Note: the PDK is modified. The flow below ran on ASAP7 with modified .lib files, in which the cells' delays, pin capacitances and power were randomly rescaled. The results are therefore not those of the original ASAP7. The other PDK files (.lef, .gds, wire RC) are unchanged.

`config.mk`:
```
export PLATFORM = asap7
export DESIGN_NAME = tcm_dma
export DESIGN_NICKNAME = d
export VERILOG_FILES = /design/src/rtl/tcm_dma_pkg.sv /design/src/rtl/tcm_dma.sv
export SDC_FILE = /design/constraint.sdc
export NUM_CORES = 1
export LEC_CHECK = 0
export BUFFER_PORTS_ARGS = -buffer_cell BUFx4_ASAP7_75t_R
export CAP_MARGIN = 10
export CORE_MARGIN = 2
export CORE_UTILIZATION = 50
export CORNER = WC
export CTS_CLUSTER_SIZE = 16
export DETAILED_ROUTE_END_ITERATION = 16
export GPL_ROUTABILITY_DRIVEN = 0
export HOLD_SLACK_MARGIN = 5.0
export PLACE_DENSITY_LB_ADDON = 0.05
export SLEW_MARGIN = 30
export SYNTH_ARGS = -nofsm -noshare
export SYNTH_HDL_FRONTEND = slang
export SYNTH_SLANG_ARGS = --single-unit
export WC_NLDM_LIB_FILES = /design/modified/asap7sc7p5t_AO_RVT_SS_nldm_211120.lib /design/modified/asap7sc7p5t_INVBUF_RVT_SS_nldm_220122.lib /design/modified/asap7sc7p5t_OA_RVT_SS_nldm_211120.lib /design/modified/asap7sc7p5t_SIMPLE_RVT_SS_nldm_211120.lib /design/modified/asap7sc7p5t_SEQ_RVT_SS_nldm_220123.lib
```
`constraint.sdc`:
```
# times in ps, capacitances in fF
create_clock -name clk_i -period 470 [get_ports clk_i]
set_input_delay 47 -clock clk_i [delete_from_list [all_inputs] [get_ports clk_i]]
set_output_delay 47 -clock clk_i [all_outputs]
set_load 5 [all_outputs]
```
`src/rtl/tcm_dma_pkg.sv`:
```
// ============================================================================
// Module : tcm_dma_pkg
// Brief  : Shared state encoding and transfer-mode constants for tcm_dma.
// Rev    : 1.0  initial release
// ============================================================================
`default_nettype none

package tcm_dma_pkg;

    typedef enum logic [2:0] {
        ST_IDLE    = 3'd0,
        ST_RD_REQ  = 3'd1,
        ST_RD_WAIT = 3'd2,
        ST_WR      = 3'd3,
        ST_DONE    = 3'd4
    } state_t;

    localparam logic MODE_COPY = 1'b0;
    localparam logic MODE_FILL = 1'b1;

endpackage

`default_nettype wire

```
`src/rtl/tcm_dma.sv`:
```
// ============================================================================
// Module : tcm_dma
// Brief  : Word copy / fill DMA engine driving one port of the TCM BRAM.
// Rev    : 1.0  initial release
// ============================================================================
`default_nettype none

module tcm_dma
    import tcm_dma_pkg::*;
#(
    parameter int XLEN  = 32,
    parameter int ADDRW = 10
) (
    input  logic                clk_i,
    input  logic                rst_i,
    input  logic                start_i,
    input  logic                mode_i,
    input  logic [ADDRW-1:0]    src_i,
    input  logic [ADDRW-1:0]    dst_i,
    input  logic [ADDRW:0]      len_i,
    input  logic [XLEN-1:0]     fill_i,
    input  logic                abort_i,
    output logic                busy_o,
    output logic                done_o,
    output logic                aborted_o,
    output logic [ADDRW:0]      count_o,
    output logic                mem_en_o,
    output logic                mem_we_o,
    output logic [XLEN/8-1:0]   mem_be_o,
    output logic [ADDRW-1:0]    mem_addr_o,
    output logic [XLEN-1:0]     mem_data_o,
    input  logic [XLEN-1:0]     mem_data_i,
    input  logic                mem_ready_i
);

    localparam logic [ADDRW-1:0] ONE_A = {{(ADDRW-1){1'b0}}, 1'b1};
    localparam logic [ADDRW:0]   ONE_C = {{ADDRW{1'b0}}, 1'b1};

    state_t            state;
    logic              mode;
    logic [ADDRW-1:0]  src_ptr;
    logic [ADDRW-1:0]  dst_ptr;
    logic [ADDRW:0]    len;
    logic [XLEN-1:0]   fill;
    logic              abort_pend;

    logic [ADDRW:0]    count_next;
    logic              last_word;
    logic              abort_now;

    assign count_next = count_o + ONE_C;
    assign last_word  = (count_next == len);
    // Abort is remembered through the read half so it is only acted on once the word is written.
    assign abort_now  = abort_pend | abort_i;

    always_ff @(posedge clk_i or posedge rst_i) begin
        if (rst_i) begin
            state      <= ST_IDLE;
            mode       <= MODE_COPY;
            src_ptr    <= '0;
            dst_ptr    <= '0;
            len        <= '0;
            fill       <= '0;
            abort_pend <= 1'b0;
            busy_o     <= 1'b0;
            done_o     <= 1'b0;
            aborted_o  <= 1'b0;
            count_o    <= '0;
            mem_en_o   <= 1'b0;
            mem_we_o   <= 1'b0;
            mem_be_o   <= '0;
            mem_addr_o <= '0;
            mem_data_o <= '0;
        end else begin
            case (state)
                ST_IDLE: begin
                    busy_o    <= 1'b0;
                    done_o    <= 1'b0;
                    aborted_o <= 1'b0;
                    mem_en_o  <= 1'b0;
                    mem_we_o  <= 1'b0;
                    mem_be_o  <= '0;
                    if (start_i) begin
                        mode       <= mode_i;
                        src_ptr    <= src_i;
                        dst_ptr    <= dst_i;
                        len        <= len_i;
                        fill       <= fill_i;
                        count_o    <= '0;
                        abort_pend <= 1'b0;
                        busy_o     <= 1'b1;
                        if (len_i == '0) begin
                            state  <= ST_DONE;
                            done_o <= 1'b1;
                        end else if (mode_i == MODE_COPY) begin
                            state      <= ST_RD_REQ;
                            mem_en_o   <= 1'b1;
                            mem_addr_o <= src_i;
                        end else begin
                            state      <= ST_WR;
                            mem_en_o   <= 1'b1;
                            mem_we_o   <= 1'b1;
                            mem_be_o   <= '1;
                            mem_addr_o <= dst_i;
                            mem_data_o <= fill_i;
                        end
                    end
                end
                ST_RD_REQ: begin
                    state      <= ST_RD_WAIT;
                    mem_en_o   <= 1'b0;
                    abort_pend <= abort_now;
                end
                ST_RD_WAIT: begin
                    abort_pend <= abort_now;
                    if (mem_ready_i) begin
                        state      <= ST_WR;
                        mem_en_o   <= 1'b1;
                        mem_we_o   <= 1'b1;
                        mem_be_o   <= '1;
                        mem_addr_o <= dst_ptr;
                        mem_data_o <= mem_data_i;
                    end
                end
                ST_WR: begin
                    count_o  <= count_next;
                    src_ptr  <= src_ptr + ONE_A;
                    dst_ptr  <= dst_ptr + ONE_A;
                    mem_we_o <= 1'b0;
                    mem_be_o <= '0;
                    if (last_word || abort_now) begin
                        state     <= ST_DONE;
                        mem_en_o  <= 1'b0;
                        done_o    <= 1'b1;
                        aborted_o <= abort_now & ~last_word;
                    end else if (mode == MODE_COPY) begin
                        state      <= ST_RD_REQ;
                        mem_en_o   <= 1'b1;
                        mem_addr_o <= src_ptr + ONE_A;
                    end else begin
                        state      <= ST_WR;
                        mem_en_o   <= 1'b1;
                        mem_we_o   <= 1'b1;
                        mem_be_o   <= '1;
                        mem_addr_o <= dst_ptr + ONE_A;
                        mem_data_o <= fill;
                    end
                end
                ST_DONE: begin
                    state     <= ST_IDLE;
                    busy_o    <= 1'b0;
                    done_o    <= 1'b0;
                    aborted_o <= 1'b0;
                end
                default: begin
                    state <= ST_IDLE;
                end
            endcase
        end
    end

endmodule

`default_nettype wire
```
`asap7_excerpts/config.mk`:
```
# From asap7/config.mk (excerpt)
# A value set with ?= is a default, which the design's own settings replace.
export DONT_USE_CELLS          = *x1p*_ASAP7* *xp*_ASAP7*
export DONT_USE_CELLS          += SDF* ICG*
export IO_PLACER_H             ?= M4
export IO_PLACER_V             ?= M5
export MIN_ROUTING_LAYER       ?= M2
export MIN_CLK_ROUTING_LAYER   ?= M4
export MAX_ROUTING_LAYER       ?= M7
```
`asap7_excerpts/tech.lef`:
```
# From asap7/lef/asap7_tech_1x_201209.lef (excerpt)
LAYER M1
  TYPE ROUTING ;
  DIRECTION VERTICAL ;
  PITCH 0.036 ;
  WIDTH 0.018 ;
END M1
LAYER M2
  TYPE ROUTING ;
  DIRECTION HORIZONTAL ;
  WIDTH 0.018 ;
  PITCH 0.045 0.036 ;
END M2
LAYER M3
  TYPE ROUTING ;
  DIRECTION VERTICAL ;
  PITCH 0.036 ;
  WIDTH 0.018 ;
END M3
LAYER M4
  TYPE ROUTING ;
  DIRECTION HORIZONTAL ;
  PITCH 0.048 ;
  WIDTH 0.024 ;
END M4
LAYER M5
  TYPE ROUTING ;
  DIRECTION VERTICAL ;
  PITCH 0.048 ;
  WIDTH 0.024 ;
END M5
LAYER M6
  TYPE ROUTING ;
  DIRECTION HORIZONTAL ;
  PITCH 0.064 ;
  WIDTH 0.032 ;
END M6
LAYER M7
  TYPE ROUTING ;
  DIRECTION VERTICAL ;
  PITCH 0.064 ;
  WIDTH 0.032 ;
  TYPE ROUTING ;
  DIRECTION VERTICAL ;
END M7
# From asap7/lef/asap7sc7p5t_28_R_1x_220121a.lef (excerpt)
SITE asap7sc7p5t
  CLASS CORE ;
  SIZE 0.054 BY 0.270 ;
END asap7sc7p5t
```
`asap7_excerpts/setRC.tcl`:
```
# From asap7/setRC.tcl (excerpt)
# kohm/um and fF/um, for estimates until the routed wires are extracted.
set_layer_rc -layer M2 -resistance 4.62311E-02 -capacitance 1.84542E-01
set_layer_rc -layer M3 -resistance 3.63251E-02 -capacitance 1.53955E-01
set_layer_rc -layer M4 -resistance 2.03083E-02 -capacitance 1.89434E-01
set_layer_rc -layer M5 -resistance 1.93005E-02 -capacitance 1.71593E-01
set_layer_rc -layer M6 -resistance 1.18619E-02 -capacitance 1.76146E-01
set_layer_rc -layer M7 -resistance 1.25311E-02 -capacitance 1.47030E-01
set_wire_rc -signal -resistance 3.23151E-02 -capacitance 1.73323E-01
set_wire_rc -clock -resistance 5.13971E-02 -capacitance 1.44549E-01
```
`asap7_excerpts/modified/cells.lib`:
```
/* modified .lib: these are not the original PDK's values */
/* Excerpt of the modified library that the flow read. It holds, for a selection of cell families,
   the type with the most total area after synthesis of the first run. It also covers part of the
   worst setup path after layout of the first run. Some of that path's arcs have their delay table,
   with only the index points near the path's slews and loads. Of an arc's conditions, only those
   that set its delay on the path are kept. The other tables are samples, cut to their first index
   points. Units and nominal conditions, the same in each file, are given once. Other cells,
   attributes and tables are omitted. */
/* /design/modified/asap7sc7p5t_AO_RVT_SS_nldm_211120.lib (modified) */
library (asap7sc7p5t_AO_RVT_SS_nldm_211120) {
  delay_model : table_lookup;
  capacitive_load_unit (1,ff);
  leakage_power_unit : "1pW";
  time_unit : "1ps";
  voltage_unit : "1V";
  nom_voltage : 0.63;
  lu_table_template (delay_template_7x7_x1) {
    variable_1 : input_net_transition;
    variable_2 : total_output_net_capacitance;
  }
  power_lut_template (power_template_7x7_x1) {
    variable_1 : input_transition_time;
    variable_2 : total_output_net_capacitance;
  }
  cell (AO21x1_ASAP7_75t_R) {
    area : 0.08748;
    leakage_power () {
      value : 1483.88;
    }
    pin (Y) {
      direction : output;
      function : "(A1 * A2) + (B)";
      max_capacitance : 46.08;
      internal_power () {
        related_pin : "B";
        when : "(!A1 * !A2)";
        rise_power (power_template_7x7_x1) {
          index_1 ("5, 10");
          index_2 ("0.72, 1.44, 2.88");
          values ( \
            "0.0949525, 0.0980674, 0.100448", \
            "0.0922021, 0.0954375, 0.0980429" \
          );
        }
      }
    }
    pin (A1) {
      direction : input;
      capacitance : 0.344719;
    }
    pin (A2) {
      direction : input;
      capacitance : 0.353929;
    }
    pin (B) {
      direction : input;
      capacitance : 0.354524;
    }
  }
  cell (AOI21x1_ASAP7_75t_R) {
    area : 0.11664;
    pin (Y) {
      direction : output;
      function : "(!A1 * !B) + (!A2 * !B)";
      max_capacitance : 23.04;
      timing () {
        related_pin : "A2";
        timing_sense : negative_unate;
        timing_type : combinational;
        cell_fall (delay_template_7x7_x1) {
          index_1 ("20, 40, 80");
          index_2 ("0.36, 0.72, 1.44");
          values ( \
            "11.4438, 13.0893, 16.0491", \
            "14.6498, 16.5892, 20.0615", \
            "19.1686, 21.7345, 26.1906" \
          );
        }
      }
    }
    pin (A1) {
      direction : input;
      capacitance : 0.689732;
    }
    pin (A2) {
      direction : input;
      capacitance : 0.593186;
    }
    pin (B) {
      direction : input;
      capacitance : 0.714454;
    }
  }
}
/* /design/modified/asap7sc7p5t_INVBUF_RVT_SS_nldm_220122.lib (modified) */
library (asap7sc7p5t_INVBUF_RVT_SS_nldm_211120) {
  lu_table_template (delay_template_7x7_x1) {
    variable_1 : input_net_transition;
    variable_2 : total_output_net_capacitance;
  }
  cell (BUFx10_ASAP7_75t_R) {
    area : 0.20412;
    pin (Y) {
      direction : output;
      function : "A";
      max_capacitance : 368.64;
      timing () {
        related_pin : "A";
        timing_sense : positive_unate;
        timing_type : combinational;
        cell_rise (delay_template_7x7_x1) {
          index_1 ("10, 20, 40");
          index_2 ("23.04, 46.08");
          values ( \
            "29.398, 40.1798", \
            "32.0705, 42.8624", \
            "37.0513, 47.8236" \
          );
        }
      }
    }
    pin (A) {
      direction : input;
      capacitance : 0.955026;
    }
  }
  cell (BUFx2_ASAP7_75t_R) {
    area : 0.0729;
    leakage_power () {
      value : 1942.48;
    }
    pin (Y) {
      direction : output;
      function : "A";
      max_capacitance : 92.16;
    }
    pin (A) {
      direction : input;
      capacitance : 0.430525;
    }
  }
  cell (INVx1_ASAP7_75t_R) {
    area : 0.04374;
    leakage_power () {
      value : 721.301;
    }
    pin (Y) {
      direction : output;
      function : "!A";
      max_capacitance : 46.08;
      timing () {
        related_pin : "A";
        timing_sense : negative_unate;
        timing_type : combinational;
        cell_rise (delay_template_7x7_x1) {
          index_1 ("5, 10, 20");
          index_2 ("0.72, 1.44");
          values ( \
            "6.85586, 10.0901", \
            "8.0768, 11.3333", \
            "10.4949, 13.8199" \
          );
        }
      }
    }
    pin (A) {
      direction : input;
      capacitance : 0.509314;
    }
  }
}
/* /design/modified/asap7sc7p5t_OA_RVT_SS_nldm_211120.lib (modified) */
library (asap7sc7p5t_OA_RVT_SS_nldm_211120) {
  lu_table_template (delay_template_7x7_x1) {
    variable_1 : input_net_transition;
    variable_2 : total_output_net_capacitance;
  }
  cell (OA21x2_ASAP7_75t_R) {
    area : 0.10206;
    leakage_power () {
      value : 2370.9;
    }
    pin (Y) {
      direction : output;
      function : "(A1 * B) + (A2 * B)";
      max_capacitance : 92.16;
      timing () {
        related_pin : "A1";
        timing_sense : positive_unate;
        timing_type : combinational;
        cell_rise (delay_template_7x7_x1) {
          index_1 ("5, 10");
          index_2 ("1.44, 2.88, 5.76");
          values ( \
            "19.6282, 23.3997, 29.9823", \
            "20.6235, 24.4001, 30.9848" \
          );
        }
      }
    }
    pin (A1) {
      direction : input;
      capacitance : 0.502745;
    }
    pin (A2) {
      direction : input;
      capacitance : 0.532066;
    }
    pin (B) {
      direction : input;
      capacitance : 0.520976;
    }
  }
}
/* /design/modified/asap7sc7p5t_SIMPLE_RVT_SS_nldm_211120.lib (modified) */
library (asap7sc7p5t_SIMPLE_RVT_SS_nldm_211120) {
  lu_table_template (delay_template_7x7_x1) {
    variable_1 : input_net_transition;
    variable_2 : total_output_net_capacitance;
  }
  power_lut_template (power_template_7x7_x1) {
    variable_1 : input_transition_time;
    variable_2 : total_output_net_capacitance;
  }
  cell (AND2x2_ASAP7_75t_R) {
    area : 0.08748;
    pin (Y) {
      direction : output;
      function : "(A * B)";
      max_capacitance : 92.16;
      timing () {
        related_pin : "A";
        timing_sense : positive_unate;
        timing_type : combinational;
        cell_fall (delay_template_7x7_x1) {
          index_1 ("20, 40, 80");
          index_2 ("1.44, 2.88");
          values ( \
            "34.5545, 39.2585", \
            "41.8883, 46.5747", \
            "53.8958, 58.8147" \
          );
        }
      }
    }
    pin (A) {
      direction : input;
      capacitance : 0.317722;
    }
    pin (B) {
      direction : input;
      capacitance : 0.348175;
    }
  }
  cell (AND3x1_ASAP7_75t_R) {
    area : 0.08748;
    leakage_power () {
      value : 1341.94;
    }
    pin (Y) {
      direction : output;
      function : "(A * B * C)";
      max_capacitance : 46.08;
    }
    pin (A) {
      direction : input;
      capacitance : 0.389554;
    }
    pin (B) {
      direction : input;
      capacitance : 0.362904;
    }
    pin (C) {
      direction : input;
      capacitance : 0.362344;
    }
  }
  cell (NAND2x1_ASAP7_75t_R) {
    area : 0.08748;
    leakage_power () {
      value : 1723.63;
    }
    pin (Y) {
      direction : output;
      function : "(!A) + (!B)";
      max_capacitance : 46.08;
      internal_power () {
        related_pin : "B";
        rise_power (power_template_7x7_x1) {
          index_1 ("5, 10");
          index_2 ("0.72, 1.44");
          values ( \
            "0.174962, 0.180435", \
            "0.167777, 0.174629" \
          );
        }
      }
    }
    pin (A) {
      direction : input;
      capacitance : 0.832409;
    }
    pin (B) {
      direction : input;
      capacitance : 0.832;
    }
  }
  cell (NAND2x2_ASAP7_75t_R) {
    area : 0.1458;
    pin (Y) {
      direction : output;
      function : "(!A) + (!B)";
      max_capacitance : 92.16;
      timing () {
        related_pin : "B";
        timing_sense : negative_unate;
        timing_type : combinational;
        cell_rise (delay_template_7x7_x1) {
          index_1 ("20, 40, 80");
          index_2 ("1.44, 2.88");
          values ( \
            "14.6963, 18.6717", \
            "19.3131, 24.5493", \
            "25.7547, 32.7864" \
          );
        }
      }
    }
    pin (A) {
      direction : input;
      capacitance : 1.6121;
    }
    pin (B) {
      direction : input;
      capacitance : 1.71985;
    }
  }
  cell (NOR2x1_ASAP7_75t_R) {
    area : 0.08748;
    leakage_power () {
      value : 1176.7;
    }
    pin (Y) {
      direction : output;
      function : "(!A * !B)";
      max_capacitance : 46.08;
      timing () {
        related_pin : "A";
        timing_sense : negative_unate;
        timing_type : combinational;
        cell_rise (delay_template_7x7_x1) {
          index_1 ("5, 10, 20");
          index_2 ("0.72, 1.44, 2.88");
          values ( \
            "10.1796, 13.5742, 20.2893", \
            "11.3711, 14.7908, 21.5335", \
            "13.4336, 16.8789, 23.6626" \
          );
        }
      }
    }
    pin (A) {
      direction : input;
      capacitance : 0.629937;
    }
    pin (B) {
      direction : input;
      capacitance : 0.640288;
    }
  }
  cell (OR3x1_ASAP7_75t_R) {
    area : 0.08748;
    leakage_power () {
      value : 1237.79;
    }
    pin (Y) {
      direction : output;
      function : "(A) + (B) + (C)";
      max_capacitance : 46.08;
      timing () {
        related_pin : "B";
        timing_sense : positive_unate;
        timing_type : combinational;
        cell_fall (delay_template_7x7_x1) {
          index_1 ("5, 10");
          index_2 ("1.44, 2.88");
          values ( \
            "41.6923, 49.5467", \
            "42.6578, 50.5083" \
          );
        }
      }
    }
    pin (A) {
      direction : input;
      capacitance : 0.52172;
    }
    pin (B) {
      direction : input;
      capacitance : 0.485358;
    }
    pin (C) {
      direction : input;
      capacitance : 0.485853;
    }
  }
  cell (TIEHIx1_ASAP7_75t_R) {
    area : 0.04374;
    leakage_power () {
      value : 1.45579;
    }
    pin (H) {
      direction : output;
      function : "1";
    }
  }
  cell (XNOR2x2_ASAP7_75t_R) {
    area : 0.16038;
    pin (Y) {
      direction : output;
      function : "(A * B) + (!A * !B)";
      max_capacitance : 92.16;
      timing () {
        related_pin : "B";
        timing_sense : positive_unate;
        timing_type : combinational;
        when : "A";
        cell_fall (delay_template_7x7_x1) {
          index_1 ("10, 20, 40");
          index_2 ("1.44, 2.88, 5.76");
          values ( \
            "35.7567, 40.5898, 48.435", \
            "37.7696, 42.6142, 50.434", \
            "41.7887, 46.6168, 54.4041" \
          );
        }
      }
    }
    pin (A) {
      direction : input;
      capacitance : 0.667621;
    }
    pin (B) {
      direction : input;
      capacitance : 0.635505;
    }
  }
  cell (XOR2x2_ASAP7_75t_R) {
    area : 0.16038;
    leakage_power () {
      value : 3851.09;
    }
    pin (Y) {
      direction : output;
      function : "(A * !B) + (!A * B)";
      max_capacitance : 92.16;
    }
    pin (A) {
      direction : input;
      capacitance : 0.626969;
    }
    pin (B) {
      direction : input;
      capacitance : 0.666855;
    }
  }
}
/* /design/modified/asap7sc7p5t_SEQ_RVT_SS_nldm_220123.lib (modified) */
library (asap7sc7p5t_SEQ_RVT_SS_nldm_220123) {
  lu_table_template (delay_template_7x7) {
    variable_1 : input_net_transition;
    variable_2 : total_output_net_capacitance;
  }
  power_lut_template (passive_power_template_7x1) {
    variable_1 : input_transition_time;
  }
  cell (DFFASRHQNx1_ASAP7_75t_R) {
    area : 0.37908;
    leakage_power () {
      value : 3643.99;
    }
    pin (QN) {
      direction : output;
      function : "IQN";
      max_capacitance : 46.08;
      timing () {
        related_pin : "CLK";
        timing_sense : non_unate;
        timing_type : rising_edge;
        cell_fall (delay_template_7x7) {
          index_1 ("10, 20");
          index_2 ("0.72, 1.44");
          values ( \
            "54.2371, 60.4241", \
            "56.6801, 62.8516" \
          );
        }
      }
    }
    pin (CLK) {
      direction : input;
      capacitance : 0.407943;
      internal_power () {
        when : "(!D * !RESETN * !SETN * !QN)";
        rise_power (passive_power_template_7x1) {
          index_1 ("5, 10");
          values ( \
            "0.18255, 0.181199" \
          );
        }
      }
    }
    pin (D) {
      direction : input;
      capacitance : 0.496142;
    }
    pin (RESETN) {
      direction : input;
      capacitance : 0.661783;
    }
    pin (SETN) {
      direction : input;
      capacitance : 0.964825;
    }
    ff (IQN,IQNN) {
      clear : "!SETN";
      clocked_on : "CLK";
      next_state : "!D";
      preset : "!RESETN";
    }
  }
}
```
The following results are with the modified .lib, not the original.
Word level (Yosys, flattened, before mapping)

Cells that the tools add are included.

Register bits after elaboration: 130
Input port bits: 101
Output and inout port bits: 62
Word-level logic and storage cells: 111

$add $sub $neg: 3
Eq/ne operators: 12
Mux-type cells: 55
Bitwise gates (word level): 3
Reductions and logical operators: 22

Operators with widths:

| cell                                                 | count |
|---|---|
| 2-to-1 mux 32 bit                                    | 6 |
| one-hot mux 32 bit (3 select lines)                  | 1 |
| 2-to-1 mux 10 bit                                    | 8 |
| one-hot mux 10 bit (2 select lines)                  | 2 |
| one-hot mux 10 bit (3 select lines)                  | 1 |
| 2-to-1 mux 4 bit                                     | 6 |
| one-hot mux 11 bit (2 select lines)                  | 1 |
| adder 10 x 1 -> 10 bit (second input constant)       | 2 |
| AND reduction 2 bit                                  | 8 |
| 2-to-1 mux 1 bit                                     | 15 |
| != test 2 bit (second input constant)                | 7 |
| 2-to-1 mux 3 bit                                     | 4 |
| one-hot mux 3 bit (4 select lines)                   | 1 |
| one-hot mux 4 bit (3 select lines)                   | 1 |
| adder 11 x 1 -> 11 bit (second input constant)       | 1 |
| equality test 11 bit                                 | 1 |
| logical NOT 11 bit                                   | 1 |
| 2-to-1 mux 11 bit                                    | 1 |
| nonzero test 2 bit                                   | 4 |
| AND reduction 7 bit                                  | 1 |
| equality test 3 x 2 -> 1 bit (second input constant) | 2 |
| one-hot mux 1 bit (2 select lines)                   | 3 |
| one-hot mux 1 bit (3 select lines)                   | 2 |
| nonzero test 3 bit                                   | 2 |
| 12 further kinds                                     | 14 |

Longest topological paths before layout

Gate-level depths: netlist of the first run.

Word-level depth: 6
Gate-level depth with buffers: 10
Gate-level depth less buffers: 7

Least setup slack after synthesis of the first run

OpenSTA, ideal clock, no wires.

Path kind: register to register
Start: register count_o[3]
End: register mem_addr_o[1]
Library setup time: 21.5 ps
Arrival time: 422.4 ps
Data required time: 448.5 ps
Slack: 26.1 ps
Stages on the path, launching flop included: 11
Buffers on the path: 3
Period minus slack after synthesis: 443.9 ps
Cell sequence: DFFASRHQNx1 -> OR4x1 -> BUFx6f -> OR4x1 -> XNOR2x1 -> OR4x1 -> OR4x1 -> BUFx6f -> NAND2x2 -> BUFx3 -> OA21x2

Longest elaborated chain between the ends: 5

Ends and longest elaborated chain:

| item                                 | line           | text |
|---|---|---|
| from (decl)                          | tcm_dma.sv:26  | `output logic [ADDRW:0] count_o,` |
| from (signal assigned)               | tcm_dma.sv:126 | `count_o <= count_next;` |
| adder 11 x 1 -> 11 bit               | tcm_dma.sv:51  | `assign count_next = count_o + ONE_C;` |
| equality test 11 bit                 | tcm_dma.sv:52  | `assign last_word = (count_next == len);` |
| logical OR 1 bit                     | tcm_dma.sv:131 | `if (last_word \|\| abort_now) begin` |
| != test 2 bit (no source line)       | --             |  |
| AND reduction 5 bit (no source line) | --             |  |
| to (signal assigned)                 | tcm_dma.sv:121 | `mem_addr_o <= dst_ptr;` |
| to (signal assigned)                 | tcm_dma.sv:139 | `mem_addr_o <= src_ptr + ONE_A;` |
| to (signal assigned)                 | tcm_dma.sv:145 | `mem_addr_o <= dst_ptr + ONE_A;` |
| to (decl)                            | tcm_dma.sv:30  | `output logic [ADDRW-1:0] mem_addr_o,` |

No other way between the ends.
A chain may end at the register's enable or synchronous reset.

Worst setup path in the final report of the first run

Start: register count_o[3]
End: register mem_data_o[0]

Longest elaborated chain between the ends: 5

Ends and longest elaborated chain:

| item                                 | line           | text |
|---|---|---|
| adder 11 x 1 -> 11 bit               | tcm_dma.sv:51  |  |
| equality test 11 bit                 | tcm_dma.sv:52  |  |
| logical OR 1 bit                     | tcm_dma.sv:131 |  |
| != test 2 bit (no source line)       | --             |  |
| AND reduction 7 bit (no source line) | --             |  |
| to (signal assigned)                 | tcm_dma.sv:105 | `mem_data_o <= fill_i;` |
| to (signal assigned)                 | tcm_dma.sv:122 | `mem_data_o <= mem_data_i;` |
| to (signal assigned)                 | tcm_dma.sv:146 | `mem_data_o <= fill;` |
| to (decl)                            | tcm_dma.sv:31  | `output logic [XLEN-1:0] mem_data_o,` |

No other way between the ends.

Cells and area after synthesis of the first run, for the excerpt's cell types

Instances and area:

| library cell                  | count | area of all instances (um2) |
|---|---|---|
| DFFASRHQNx1                   | 126   | 47.764 |
| AO21x1                        | 98    | 8.573 |
| NAND2x1                       | 93    | 8.136 |
| OA21x2                        | 69    | 7.042 |
| INVx1                         | 127   | 5.555 |
| BUFx2                         | 74    | 5.395 |
| AOI21x1                       | 38    | 4.432 |
| AND3x1                        | 47    | 4.112 |
| AND2x2                        | 23    | 2.012 |
| XOR2x2                        | 12    | 1.925 |
| XNOR2x2                       | 9     | 1.443 |
| OR3x1                         | 16    | 1.400 |
| NOR2x1                        | 12    | 1.050 |
| NAND2x2                       | 2     | 0.292 |
| TIEHIx1                       | 1     | 0.044 |
| types not in the excerpt (18) | 125   | 15.703 |
| all cells                     | 872   | 114.876 |

Cell delays on the worst setup path of the routed design of the first run

Loads are pin plus wire capacitance. Wire resistance can move a delay away from a plain table lookup.

Path kind: register to register
Launch clock arrival: 75.1 ps

Arcs:

| library cell | pins      | transitions  | wire delay to the input (ps) | input slew (ps) | fanout | load (fF) | cell delay (ps) | arrival at the output (ps) |
|---|---|---|---|---|---|---|---|---|
| DFFASRHQNx1  | CLK to QN | rise to fall | 0.0                          | 13.6            | 2      | 1.13      | 58.6            | 133.7 |
| OR4x1        | D to Y    | fall to fall | 0.1                          | 26.5            | 5      | 3.61      | 70.5            | 204.3 |
| BUFx3        | A to Y    | fall to fall | 0.8                          | 46.4            | 2      | 1.62      | 27.0            | 232.0 |
| OR3x1        | B to Y    | fall to fall | 0.1                          | 9.7             | 4      | 2.55      | 48.5            | 280.6 |
| AND2x2       | A to Y    | fall to fall | 0.2                          | 33.1            | 2      | 1.32      | 39.0            | 319.8 |
| XNOR2x2      | B to Y    | fall to fall | 0.2                          | 14.8            | 2      | 1.11      | 35.6            | 355.6 |
| OR4x1        | D to Y    | fall to fall | 0.1                          | 14.7            | 1      | 1.03      | 53.5            | 409.1 |
| BUFx6f       | A to Y    | fall to fall | 0.0                          | 22.1            | 47     | 29.68     | 31.9            | 441.0 |
| NAND2x2      | B to Y    | fall to rise | 9.5                          | 52.9            | 1      | 1.05      | 19.8            | 470.3 |
| BUFx10       | A to Y    | rise to rise | 0.1                          | 23.7            | 32     | 24.84     | 31.9            | 502.3 |
| AOI21x1      | A2 to Y   | rise to fall | 5.8                          | 37.3            | 1      | 0.72      | 16.1            | 524.2 |

Arrival time: 524.3 ps
Data required time: 536.3 ps
Slack: 12.0 ps

The following results are with the modified .lib, not the original.
==> metrics.cfg, run 1 <==
[cts]
cts_num_sinks=126
clkTransAtPathRegs_ps=14
cts_root_buffer=BUFx4
htree_levels=4
cts_buffers=17
cts_tree=built
cts_max_path_buffers=2
clkLatencyLatePin_ps=76

[worst_setup_path]
crit_path_end_kind=register
crit-reg2reg-launch=count_o[3]
crit_path_start_kind=register
arrival_ps=524
cp.required_ps=536
path_class=reg2reg
crit_fanout=47
ff2ff_path_depth=10
crit_start=count_o[3]

[place]
dp.cells=1208
port_buffers=162
dpl_cell_area_sq_um=135
dp_hpwl_um=1980
dp_slack_ps=7.73

[die]
io_pins=163
start_util_pct=51.3
fp-row-count=55
die_h_um=19.2
dieArea_sq_um=367
core_sq_um=224
die-width_um=19.2

[logic_synthesis]
synth_common_cells=127 x INVx1, 126 x DFFASRHQNx1, 98 x AO21x1
mappedNetlistArea_sq_um=115
synth_cell_types=33
ys_ff_latch=126
synth_seq_area_share_pct=41.6
ys_warn_count=1
synthAdderAreaFrac_pct=0
yosys.area_share.simple_pct=17.4
async_reset_ff_share_pct=100
synth_compound_area_share_pct=26.4
synth.area.top_cells=DFFASRHQNx1 42%, AO21x1 7.5%, NAND2x1 7.1%
yosysMostFrequentCell=INVx1
synth_top_area_cell=DFFASRHQNx1
synth_flop_cell=DFFASRHQNx1
postSynthAreaPerCell_sq_um=0.132
synthCells=872
synth_xor_area_share_pct=3.54
synth_top_area_share_pct=41.6
synth_comb_area_leader=compound AO/OA/AOI/OAI gates

[power_and_ir_drop]
combPwrFrac_pct=60.1
p_switching_w=0.000655
seq_power_share_pct=25.0
ir_drop_v=0.00472
internal_power_w=0.00112
power_density_mw_per_mm2=12300
switching_share_pct=36.8
clock_power_share_pct=14.9
p_leak_nw=1480

[sta]
max_freq_mhz=2180
fin_skew_ps=5.25
maxSlewHeadroom_pct=35.2
period_needed_ps=458
tns_ps=0
setup_ws_ps=12.0
worst_slew_pin_slew_ps=207
hold_violations=0
finalSetupViolCount=0
final-max-slew-violation-count=0
fin_crit_sh_pct=97.4

[cells_and_area]
diodes=0
drive_gt1_share_pct=37.0
nets=1273
fill_cells=1277
utilization_pct=64.6
final_area_sq_um=145
syn2layout_area_growth_pct=25.8
instances_no_fill=1295

[detailed_routing]
route.detailed.drc=0
dr.pass1.iters=4
post_drt_wl_per_cell_um=2.16
vias=9017
drt_iter0_drc=246
ant_nets=0
drt_wl_total_um=2800
vias_per_cell=6.96

[global_route]
overflow=0
grt_use_total_pct=9.08
first_global_vias=8215
grt_max_degree=68
grt_pass1_wl_um=4350

[hold_path]
min_path_type=in2reg
hold_depth=2
hold_start=mode_i

[run]
cap_violations=0

[run_status]
outcome=finished clean

## state kept, by name, indices dropped and copies added, names as in the netlist, 3 cells and up
register    cells
count_o        11
dst_ptr        10
fill           32
len            11
mem_addr_o     10
mem_data_o     32
src_ptr        10
state           3
## through the flow
step / hold slack [ps] / power (W)
6_report: 15.1 / 0.00178
4_1_cts: 5.97 / 0.00177
2_1_floorplan: 51.8 / 0.00133
3_3_place_gp: 53.7 / 0.00149
5_1_grt: 10.2 / 0.00185
3_5_place_dp: 54.3 / 0.00150
## power groups by stage
stage	registers (W)	clock network (W)	logic (W)
4_1_cts	0.000445	0.000269	0.00106
2_1_floorplan	0.000430	0	0.000903
5_1_grt	0.000452	0.000278	0.00112
3_3_place_gp	0.000446	0	0.00104
6_report	0.000444	0.000266	0.00107
3_5_place_dp	0.000447	0	0.00105
## final cells by class
| class | count | area [sq um] | share of cell area [%] |
|---|---|---|---|
| clock inverter | 13 | 1.14 | 0.787 |
| clock buffer | 19 | 3.51 | 2.43 |
| tie | 126 | 5.51 | 3.81 |
| tap | 110 | 3.21 | 2.22 |
| multi-input combinational | 534 | 54.4 | 37.6 |
| sequential | 126 | 47.8 | 33.0 |
| inverter | 127 | 5.58 | 3.86 |
| timing repair buffer | 240 | 23.4 | 16.2 |
## path summary, 6_finish.rpt
path	end	slack, ps
worst max-delay path	mem_data_o[0]	12
worst min-delay path	mode	15
worst max register to register	mem_data_o[0]	12
worst min register to register	mem_data_o[4]	53
max in group asynchronous	mem_data_o[0]	305
min in group asynchronous	mem_data_o[30]	27
## per-layer routing
metal	track usage [%]	wire length, um	share of wire [%]	vias to the layer above
M5	2.60	106	3.8	0
M7	0	0	0	-
M6	0	0	0	0
M1	-	-	-	3392
M2	20.9	1040	37	4908
M3	18.1	1360	49	612
M4	2.77	296	11	105
## cells in the final DEF (no fill, tap or decap), types with 4 or more instances in the layout
cell,n
AND2x2,23
AND3x1,47
AO21x1,98
AO221x1,8
AO32x1,24
AOI21x1,38
BUFx10,17
BUFx2,52
BUFx3,21
BUFx4,163
BUFx6f,4
DFFASRHQNx1,126
INVx1,126
INVx3,7
NAND2x1,94
NOR2x1,12
OA211x2,32
OA21x2,69
OA222x2,4
OAI21x1,6
OR2x2,10
OR3x1,16
OR4x1,9
OR5x1,6
TIEHIx1,126
XNOR2x1,4
XNOR2x2,9
XOR2x2,12
## cell families after synthesis
| group | count (synthesis) |
|---|---|
| xor+xnor | 25 |
| flops | 126 |
| simple gates | 222 |
| other cells | 1 |
| compound gates | 286 |
| buf+inv | 212 |
## critical path: stages (launching register included)
cell         delay, ps
DFFASRHQNx1         59
OR4x1               70
BUFx3               27
OR3x1               49
AND2x2              39
XNOR2x2             36
OR4x1               53
BUFx6f              32
NAND2x2             20
BUFx10              32
AOI21x1             16
## repair_timing
item / CTS / global route
cloned: 0 / 1
endpoints found under the hold margin: 46 / 13
pin swaps: 1 / 4
setup buffers: 1 / 1
hold buffers: 46 / 4
gates resized for setup: 0 / 1
setup endpoints to repair: 8 / 42
No activity file was read; power rests on OpenSTA's default activity.
==> run 2, diff against run 1 <==
BUFFER_PORTS_ARGS = -buffer_cell BUFx2_ASAP7_75t_R   (was -buffer_cell BUFx4_ASAP7_75t_R)
The following results are with the modified .lib, not the original.
==> run 2 against run 1 <==
Net effect: via count down 0.95%; first-iteration DRC count down 11%; die area unchanged; register-to-register slack about the same; cell count down 0.23%; clock-buffer cell count up 1; flip-flop and latch count unchanged; clock skew up 0.36 ps; combinational power down 5%; critical path type unchanged.
==> metrics.cfg, run 2 (synthesis gave the netlist of run 1 again) <==
[sta]
maxSlewHeadroom_pct=39.5  ; was 35.2%
finalSetupViolCount=0  ; unchanged
tns_ps=0  ; unchanged
hold_violations=0  ; unchanged
fin_crit_sh_pct=97.6  ; was 97.4%
final-max-slew-violation-count=0  ; unchanged
rsz0062_at_grt=false
worst_slew_pin_slew_ps=193  ; was 207 ps
period_needed_ps=459  ; was 458 ps
max_freq_mhz=2180  ; about the same
fin_skew_ps=5.62  ; was 5.25 ps

[worst_setup_path]
ff2ff_setup_slack_ps=11  ; was 12 ps
crit_path_start_kind=register  ; unchanged
arrival_ps=509  ; was 524 ps
cp-endpoint=mem_addr_o[1]  ; was mem_data_o[0]
crit_path_end_kind=register  ; unchanged
crit-reg2reg-launch=count_o[0]  ; was count_o[3]
crit_start=count_o[0]  ; was count_o[3]
ff2ff_path_depth=9  ; was 10
path_class=reg2reg  ; unchanged
reg2reg_to=mem_addr_o[1]  ; was mem_data_o[0]
cp.required_ps=521  ; was 536 ps
crit_fanout=46  ; was 47

[die]
core_sq_um=224  ; unchanged
dieArea_sq_um=367  ; unchanged
fp-row-count=55  ; unchanged
io_pins=163  ; unchanged
die_h_um=19.2  ; unchanged
start_util_pct=51.3  ; unchanged
die-width_um=19.2  ; unchanged

[cells_and_area]
final_area_sq_um=139  ; was 145 sq um
drive_gt1_share_pct=37.0  ; about the same
syn2layout_area_growth_pct=21.3  ; was 25.8%
nets=1270  ; was 1,273
reg_top3=fill: 32 flops, mem_data_o: 32 flops  ; unchanged
diodes=0  ; unchanged
final_cell_mix=212 x BUFx2, 126 x INVx1, 126 x DFFASRHQNx1, 126 x TIEHIx1, 98 x AO21x1  ; was 163 x BUFx4, 126 x INVx1, 126 x DFFASRHQNx1, 126 x TIEHIx1, 98 x AO21x1
final_common_cell=BUFx2  ; was BUFx4

[detailed_routing]
vias=8931  ; was 9,017
dr.pass1.iters=4  ; unchanged
route.detailed.drc=0  ; unchanged
wl_m4_um=252  ; was 296 um
post_drt_wl_per_cell_um=2.14  ; was 2.16 um
vias_per_cell=6.91  ; was 6.96
drt_wl_total_um=2760  ; was 2800 um
dr_wl_m3_um=1320  ; was 1360 um
drt_iter0_drc=218  ; was 246
ant_nets=0  ; unchanged
routedLengthm2_um=1060  ; was 1040 um

[hold_path]
min_path_type=in2async  ; was in2reg

[cts]
htree_levels=4  ; unchanged
cts_root_buffer=BUFx4  ; unchanged
cts_max_path_buffers=2  ; unchanged
cts_num_sinks=126  ; unchanged
cts_buffers=17  ; unchanged
clkLatencyLatePin_ps=75  ; was 76 ps
cts_tree=built  ; unchanged
clkTransAtPathRegs_ps=14  ; about the same

[power_and_ir_drop]
power_density_mw_per_mm2=12400  ; was 12,300 mW/mm^2
p_leak_nw=1330  ; was 1480 nW
ir_drop_v=0.00438  ; was 0.00472 V
p_total_w=0.00173  ; was 0.00178 W

[global_route]
grt_pass1_wl_um=4320  ; was 4350 um
grt_use_total_pct=8.99  ; was 9.08%
overflow=0  ; unchanged
first_global_vias=8079  ; was 8,215
grt_max_degree=89  ; was 68

[run]
cap_violations=0  ; unchanged

[place]
dp_hpwl_um=1950  ; was 1980 um
dpl_cell_area_sq_um=130  ; was 135 sq um
port_buffers=162  ; unchanged

[run_status]
outcome=finished clean  ; unchanged

## run 2: cell count changes in the layout (fill, tap and decap cells not counted), moves of 2 or more
cell,delta
BUFx2,+160
BUFx3,+2
BUFx16f,-2
BUFx4f,+2
BUFx4,-162
INVx5,-2
## run 2: critical path: stages, from the launching register on
cell         delay, ps
DFFASRHQNx1         59
OR4x1               65
BUFx3               25
OR4x1               56
XNOR2x1             32
OR4x1               46
OR4x1               53
BUFx6f              34
NAND2x2             33
OA21x2              26
## run 2: metal layers
metal	vias up	share of wire (%)	global-route usage, %
M7	-	0	0
M6	0	0	0
M5	0	4.5	2.90
M4	111	9.1	2.41
M3	539	48	17.5
M2	4896	39	21.2
M1	3385	-	-
## run 2: worst min path at each step
stage / end / slack, ps / depth (start not counted)
floorplan: mem_addr_o[0] / 52 / 1
global placement: mem_data_o[18] / 54 / 1
detailed placement: mem_data_o[1] / 54 / 1
CTS: dst_ptr[2] / 5 / 2
global route: src_ptr[9] / 5 / 2
finish: fill[30] / 9 / 2
## run 2: per-stage QoR
stage	setup WS [ps]	instances	hold WS, ps	util (%)
floorplan	26.1	997	51.8	-
global placement	8.14	1207	53.7	58.3
detailed placement	7.35	1207	54.3	58.3
CTS	5.18	1290	5.43	62.2
global route	0.0292	1292	5.31	62.3
finish	11.3	1292	8.58	62.3
## run 2: layout make-up
cell class | count | area (sq um)
clock buffers | 20 | 3.67
clock inverters | 12 | 1.27
fillers | 1342 | 84.4
inverters | 127 | 5.58
multi-input cells | 533 | 54.3
flip-flops and latches | 126 | 47.8
well taps | 110 | 3.21
tie cells | 126 | 5.51
repair buffers | 238 | 18.0
## run 2: what timing repair did
action / 4_1_cts / 5_1_grt
pin swaps: 1 / 1
setup buffers: 3 / 1
hold endpoints to repair: 48 / 1
endpoints found under the setup margin: 6 / 40
resized for setup: 0 / 1
hold buffers: 48 / 1
## run 2: where the power goes
part | switching [W] | leakage (nW) | internal [W]
Combinational | 0.000475 | 949 | 0.000540
Sequential | 0.0000754 | 292 | 0.000366
Clock | 0.000101 | 93.9 | 0.000169
Total | 0.000652 | 1330 | 0.00107
==> run 3, diff against run 2 <==
clock period = 380 ps   (was 470 ps; I/O delays follow)
The following results are with the modified .lib, not the original.
==> run 3 against run 2 <==
Net effect: the flow now finishes with violations (setup timing); die area is the same; worst hold slack improved by 1.6 ps; fmax up 3.4%; total power up 29%; clock-buffer cell count fell by 2; utilization grew 4.0 points; first-iteration DRC count is 11% higher; sequential share of layout area fell by 2.1 points; global-route usage is 0.40 points higher; critical endpoint is now mem_data_o[0]; largest power group unchanged.
==> metrics.cfg, run 3 (synthesis gave the netlist of run 1 again) <==
[worst_setup_path]
path_cells=OR4x1, OR4x1, XNOR2x1, OR4x1, OR4x1, BUFx6f, BUFx12f, NAND2x2, BUFx6f, AOI21x1  ; was OR4x1, BUFx3, OR4x1, XNOR2x1, OR4x1, OR4x1, BUFx6f, NAND2x2, OA21x2
cpPeakStageDelay_ps=73  ; was 65 ps
arrival_ps=511  ; was 509 ps
ff2ff_path_depth=10  ; was 9
reg2reg_to=mem_data_o[0]  ; was mem_addr_o[1]
crit_path_start_kind=register  ; unchanged
crit-reg2reg-launch=count_o[2]  ; was count_o[0]
path_class=reg2reg  ; unchanged
cp_slowest_cell=OR4x1  ; unchanged
crit_path_end_kind=register  ; unchanged
crit_fanout=14  ; was 46
cp.required_ps=447  ; was 521 ps
ff2ff_setup_slack_ps=-64  ; was 11 ps
cpMostUsedCell=OR4x1  ; unchanged

[global_route]
grt_max_degree=65  ; was 89
grt_pass1_wl_um=4510  ; was 4320 um
first_global_vias=8631  ; was 8,079
grt_use_total_pct=9.40  ; was 8.99%
overflow=0  ; unchanged

[cts]
cts_max_path_buffers=2  ; unchanged
clkLatencyLatePin_ps=78  ; was 75 ps
cts_num_sinks=126  ; unchanged
cts_root_buffer=BUFx4  ; unchanged
htree_levels=4  ; unchanged
cts_tree=built  ; unchanged
clkTransAtPathRegs_ps=15  ; was 14 ps
cts_buffers=17  ; unchanged

[cells_and_area]
diodes=0  ; unchanged
fill_cells=1308  ; was 1,342
reg_top3=fill: 32 flops, mem_data_o: 32 flops  ; unchanged
nets=1368  ; was 1,270
syn2layout_area_growth_pct=29.1  ; was 21.3%
final_common_cell=BUFx2  ; unchanged
final_cell_mix=265 x BUFx2, 126 x INVx1, 126 x DFFASRHQNx1, 126 x TIEHIx1, 98 x AO21x1  ; was 212 x BUFx2, 126 x INVx1, 126 x DFFASRHQNx1, 126 x TIEHIx1, 98 x AO21x1
instances_no_fill=1390  ; was 1,292
multi_input_area_sq_um=54.5  ; was 54.3 sq um
utilization_pct=66.3  ; was 62.3%
drive_gt1_share_pct=41.8  ; was 37.0%
regArea_sq_um=47.8  ; unchanged

[sta]
maxSlewHeadroom_pct=35.7  ; was 39.5%
final-max-slew-violation-count=0  ; unchanged
finalSetupViolCount=49  ; was 0
setup_ws_ps=-63.6  ; was 11.3 ps
tns_ps=-2779  ; was 0 ps
whs_ps=10.2  ; was 8.58 ps
fin_crit_sh_pct=117  ; was 97.6%
hold_violations=0  ; unchanged
max_freq_mhz=2250  ; was 2180 MHz
rsz0062_at_grt=true  ; was false
period_needed_ps=444  ; was 459 ps
fin_skew_ps=6.34  ; was 5.62 ps
worst_slew_pin_slew_ps=206  ; was 193 ps

[die]
fp-row-count=55  ; unchanged
core_sq_um=224  ; unchanged
die-width_um=19.2  ; unchanged
dieArea_sq_um=367  ; unchanged
die_h_um=19.2  ; unchanged
start_util_pct=51.3  ; unchanged
io_pins=163  ; unchanged

[run_status]
violations=setup timing
outcome=finished with violations  ; was finished clean

[detailed_routing]
vias_per_cell=6.87  ; was 6.91
vias=9544  ; was 8,931
drt_wl_total_um=2900  ; was 2760 um
dr.pass1.iters=4  ; unchanged
ant_nets=0  ; unchanged
post_drt_wl_per_cell_um=2.09  ; was 2.14 um
route.detailed.drc=0  ; unchanged
drt_iter0_drc=243  ; was 218

[power_and_ir_drop]
p_leak_nw=1500  ; was 1330 nW
power_density_mw_per_mm2=15100  ; was 12,400 mW/mm^2
ir_drop_v=0.00723  ; was 0.00438 V

[hold_path]
holdPathEnd=state[1]
hold_depth=3
min_path_type=in2reg  ; was in2async
hold_start=start_i

[place]
port_buffers=162  ; unchanged
dp.cells=1248  ; was 1,207
dp_hpwl_um=2060  ; was 1950 um

[run]
cap_violations=0  ; unchanged

## run 3: cell types whose count changed in the layout (fill, tap and decap cells not counted), sizes merged
cell,delta
INV,+1
BUF,+95
CKINVDC,+1
NAND2,+1
## run 3: where the power goes
part / switching (W) / internal [W]
clock: 0.000132 / 0.000204
sequential: 0.0000850 / 0.000452
combinational: 0.000618 / 0.000743
## run 3: how the worst max path moves through the flow
stage                    start              to  slack, ps  cells after the start
floorplan           count_o[0]   mem_addr_o[7]        -58                     10
global placement    count_o[0]  mem_data_o[29]        -64                      8
detailed placement  count_o[0]  mem_data_o[29]        -66                      8
CTS                 count_o[3]  mem_data_o[29]        -60                      9
global route        count_o[2]   mem_data_o[5]        -74                     10
finish              count_o[2]   mem_data_o[0]        -64                     10
## run 3: per-layer routing
layer	wire (um)	global-route usage (%)	up-vias
M1	-	-	3585
M2	1070	21.8	5159
M3	1380	18.5	688
M4	330	2.64	112
M5	128	3.03	0
M6	0	0	0
M7	0	0	-
## run 3: what timing repair did
action	in CTS	in global routing
resized for setup	6	4
hold buffers	98	3
cloned	3	1
pin swaps	5	12
setup buffers	4	2
hold endpoints to repair	54	3
setup endpoints to repair	49	49
## run 3: metrics by stage
step                      area (sq um)  power [W]  worst slack (ps)
after floorplan                    120    0.00165             -57.5
after global placement             134    0.00186             -64.2
after detailed placement           134    0.00187             -65.9
after CTS                          148    0.00223             -59.6
after global routing               148    0.00232             -73.8
final                              148    0.00224             -63.6
## run 3: layout make-up
| class | instances | area share [%] |
|---|---|---|
| clock buffers | 18 | 2.32 |
| flip-flops and latches | 126 | 32.2 |
| repair buffers | 335 | 17.9 |
| clock inverters | 14 | 1.22 |
| inverters | 127 | 3.77 |
| tie cells | 126 | 3.72 |
| multi-input cells | 534 | 36.7 |
| well taps | 110 | 2.16 |
## run 3: worst max-delay path: cells and delay by family, from the launching register on
family                 cells  cell delay, ps
XOR/XNOR                   1              32
AND/OR/NAND/NOR            5             253
buffers and inverters      3              69
flip-flops                 1              59
AO/OA/AOI/OAI              1              13
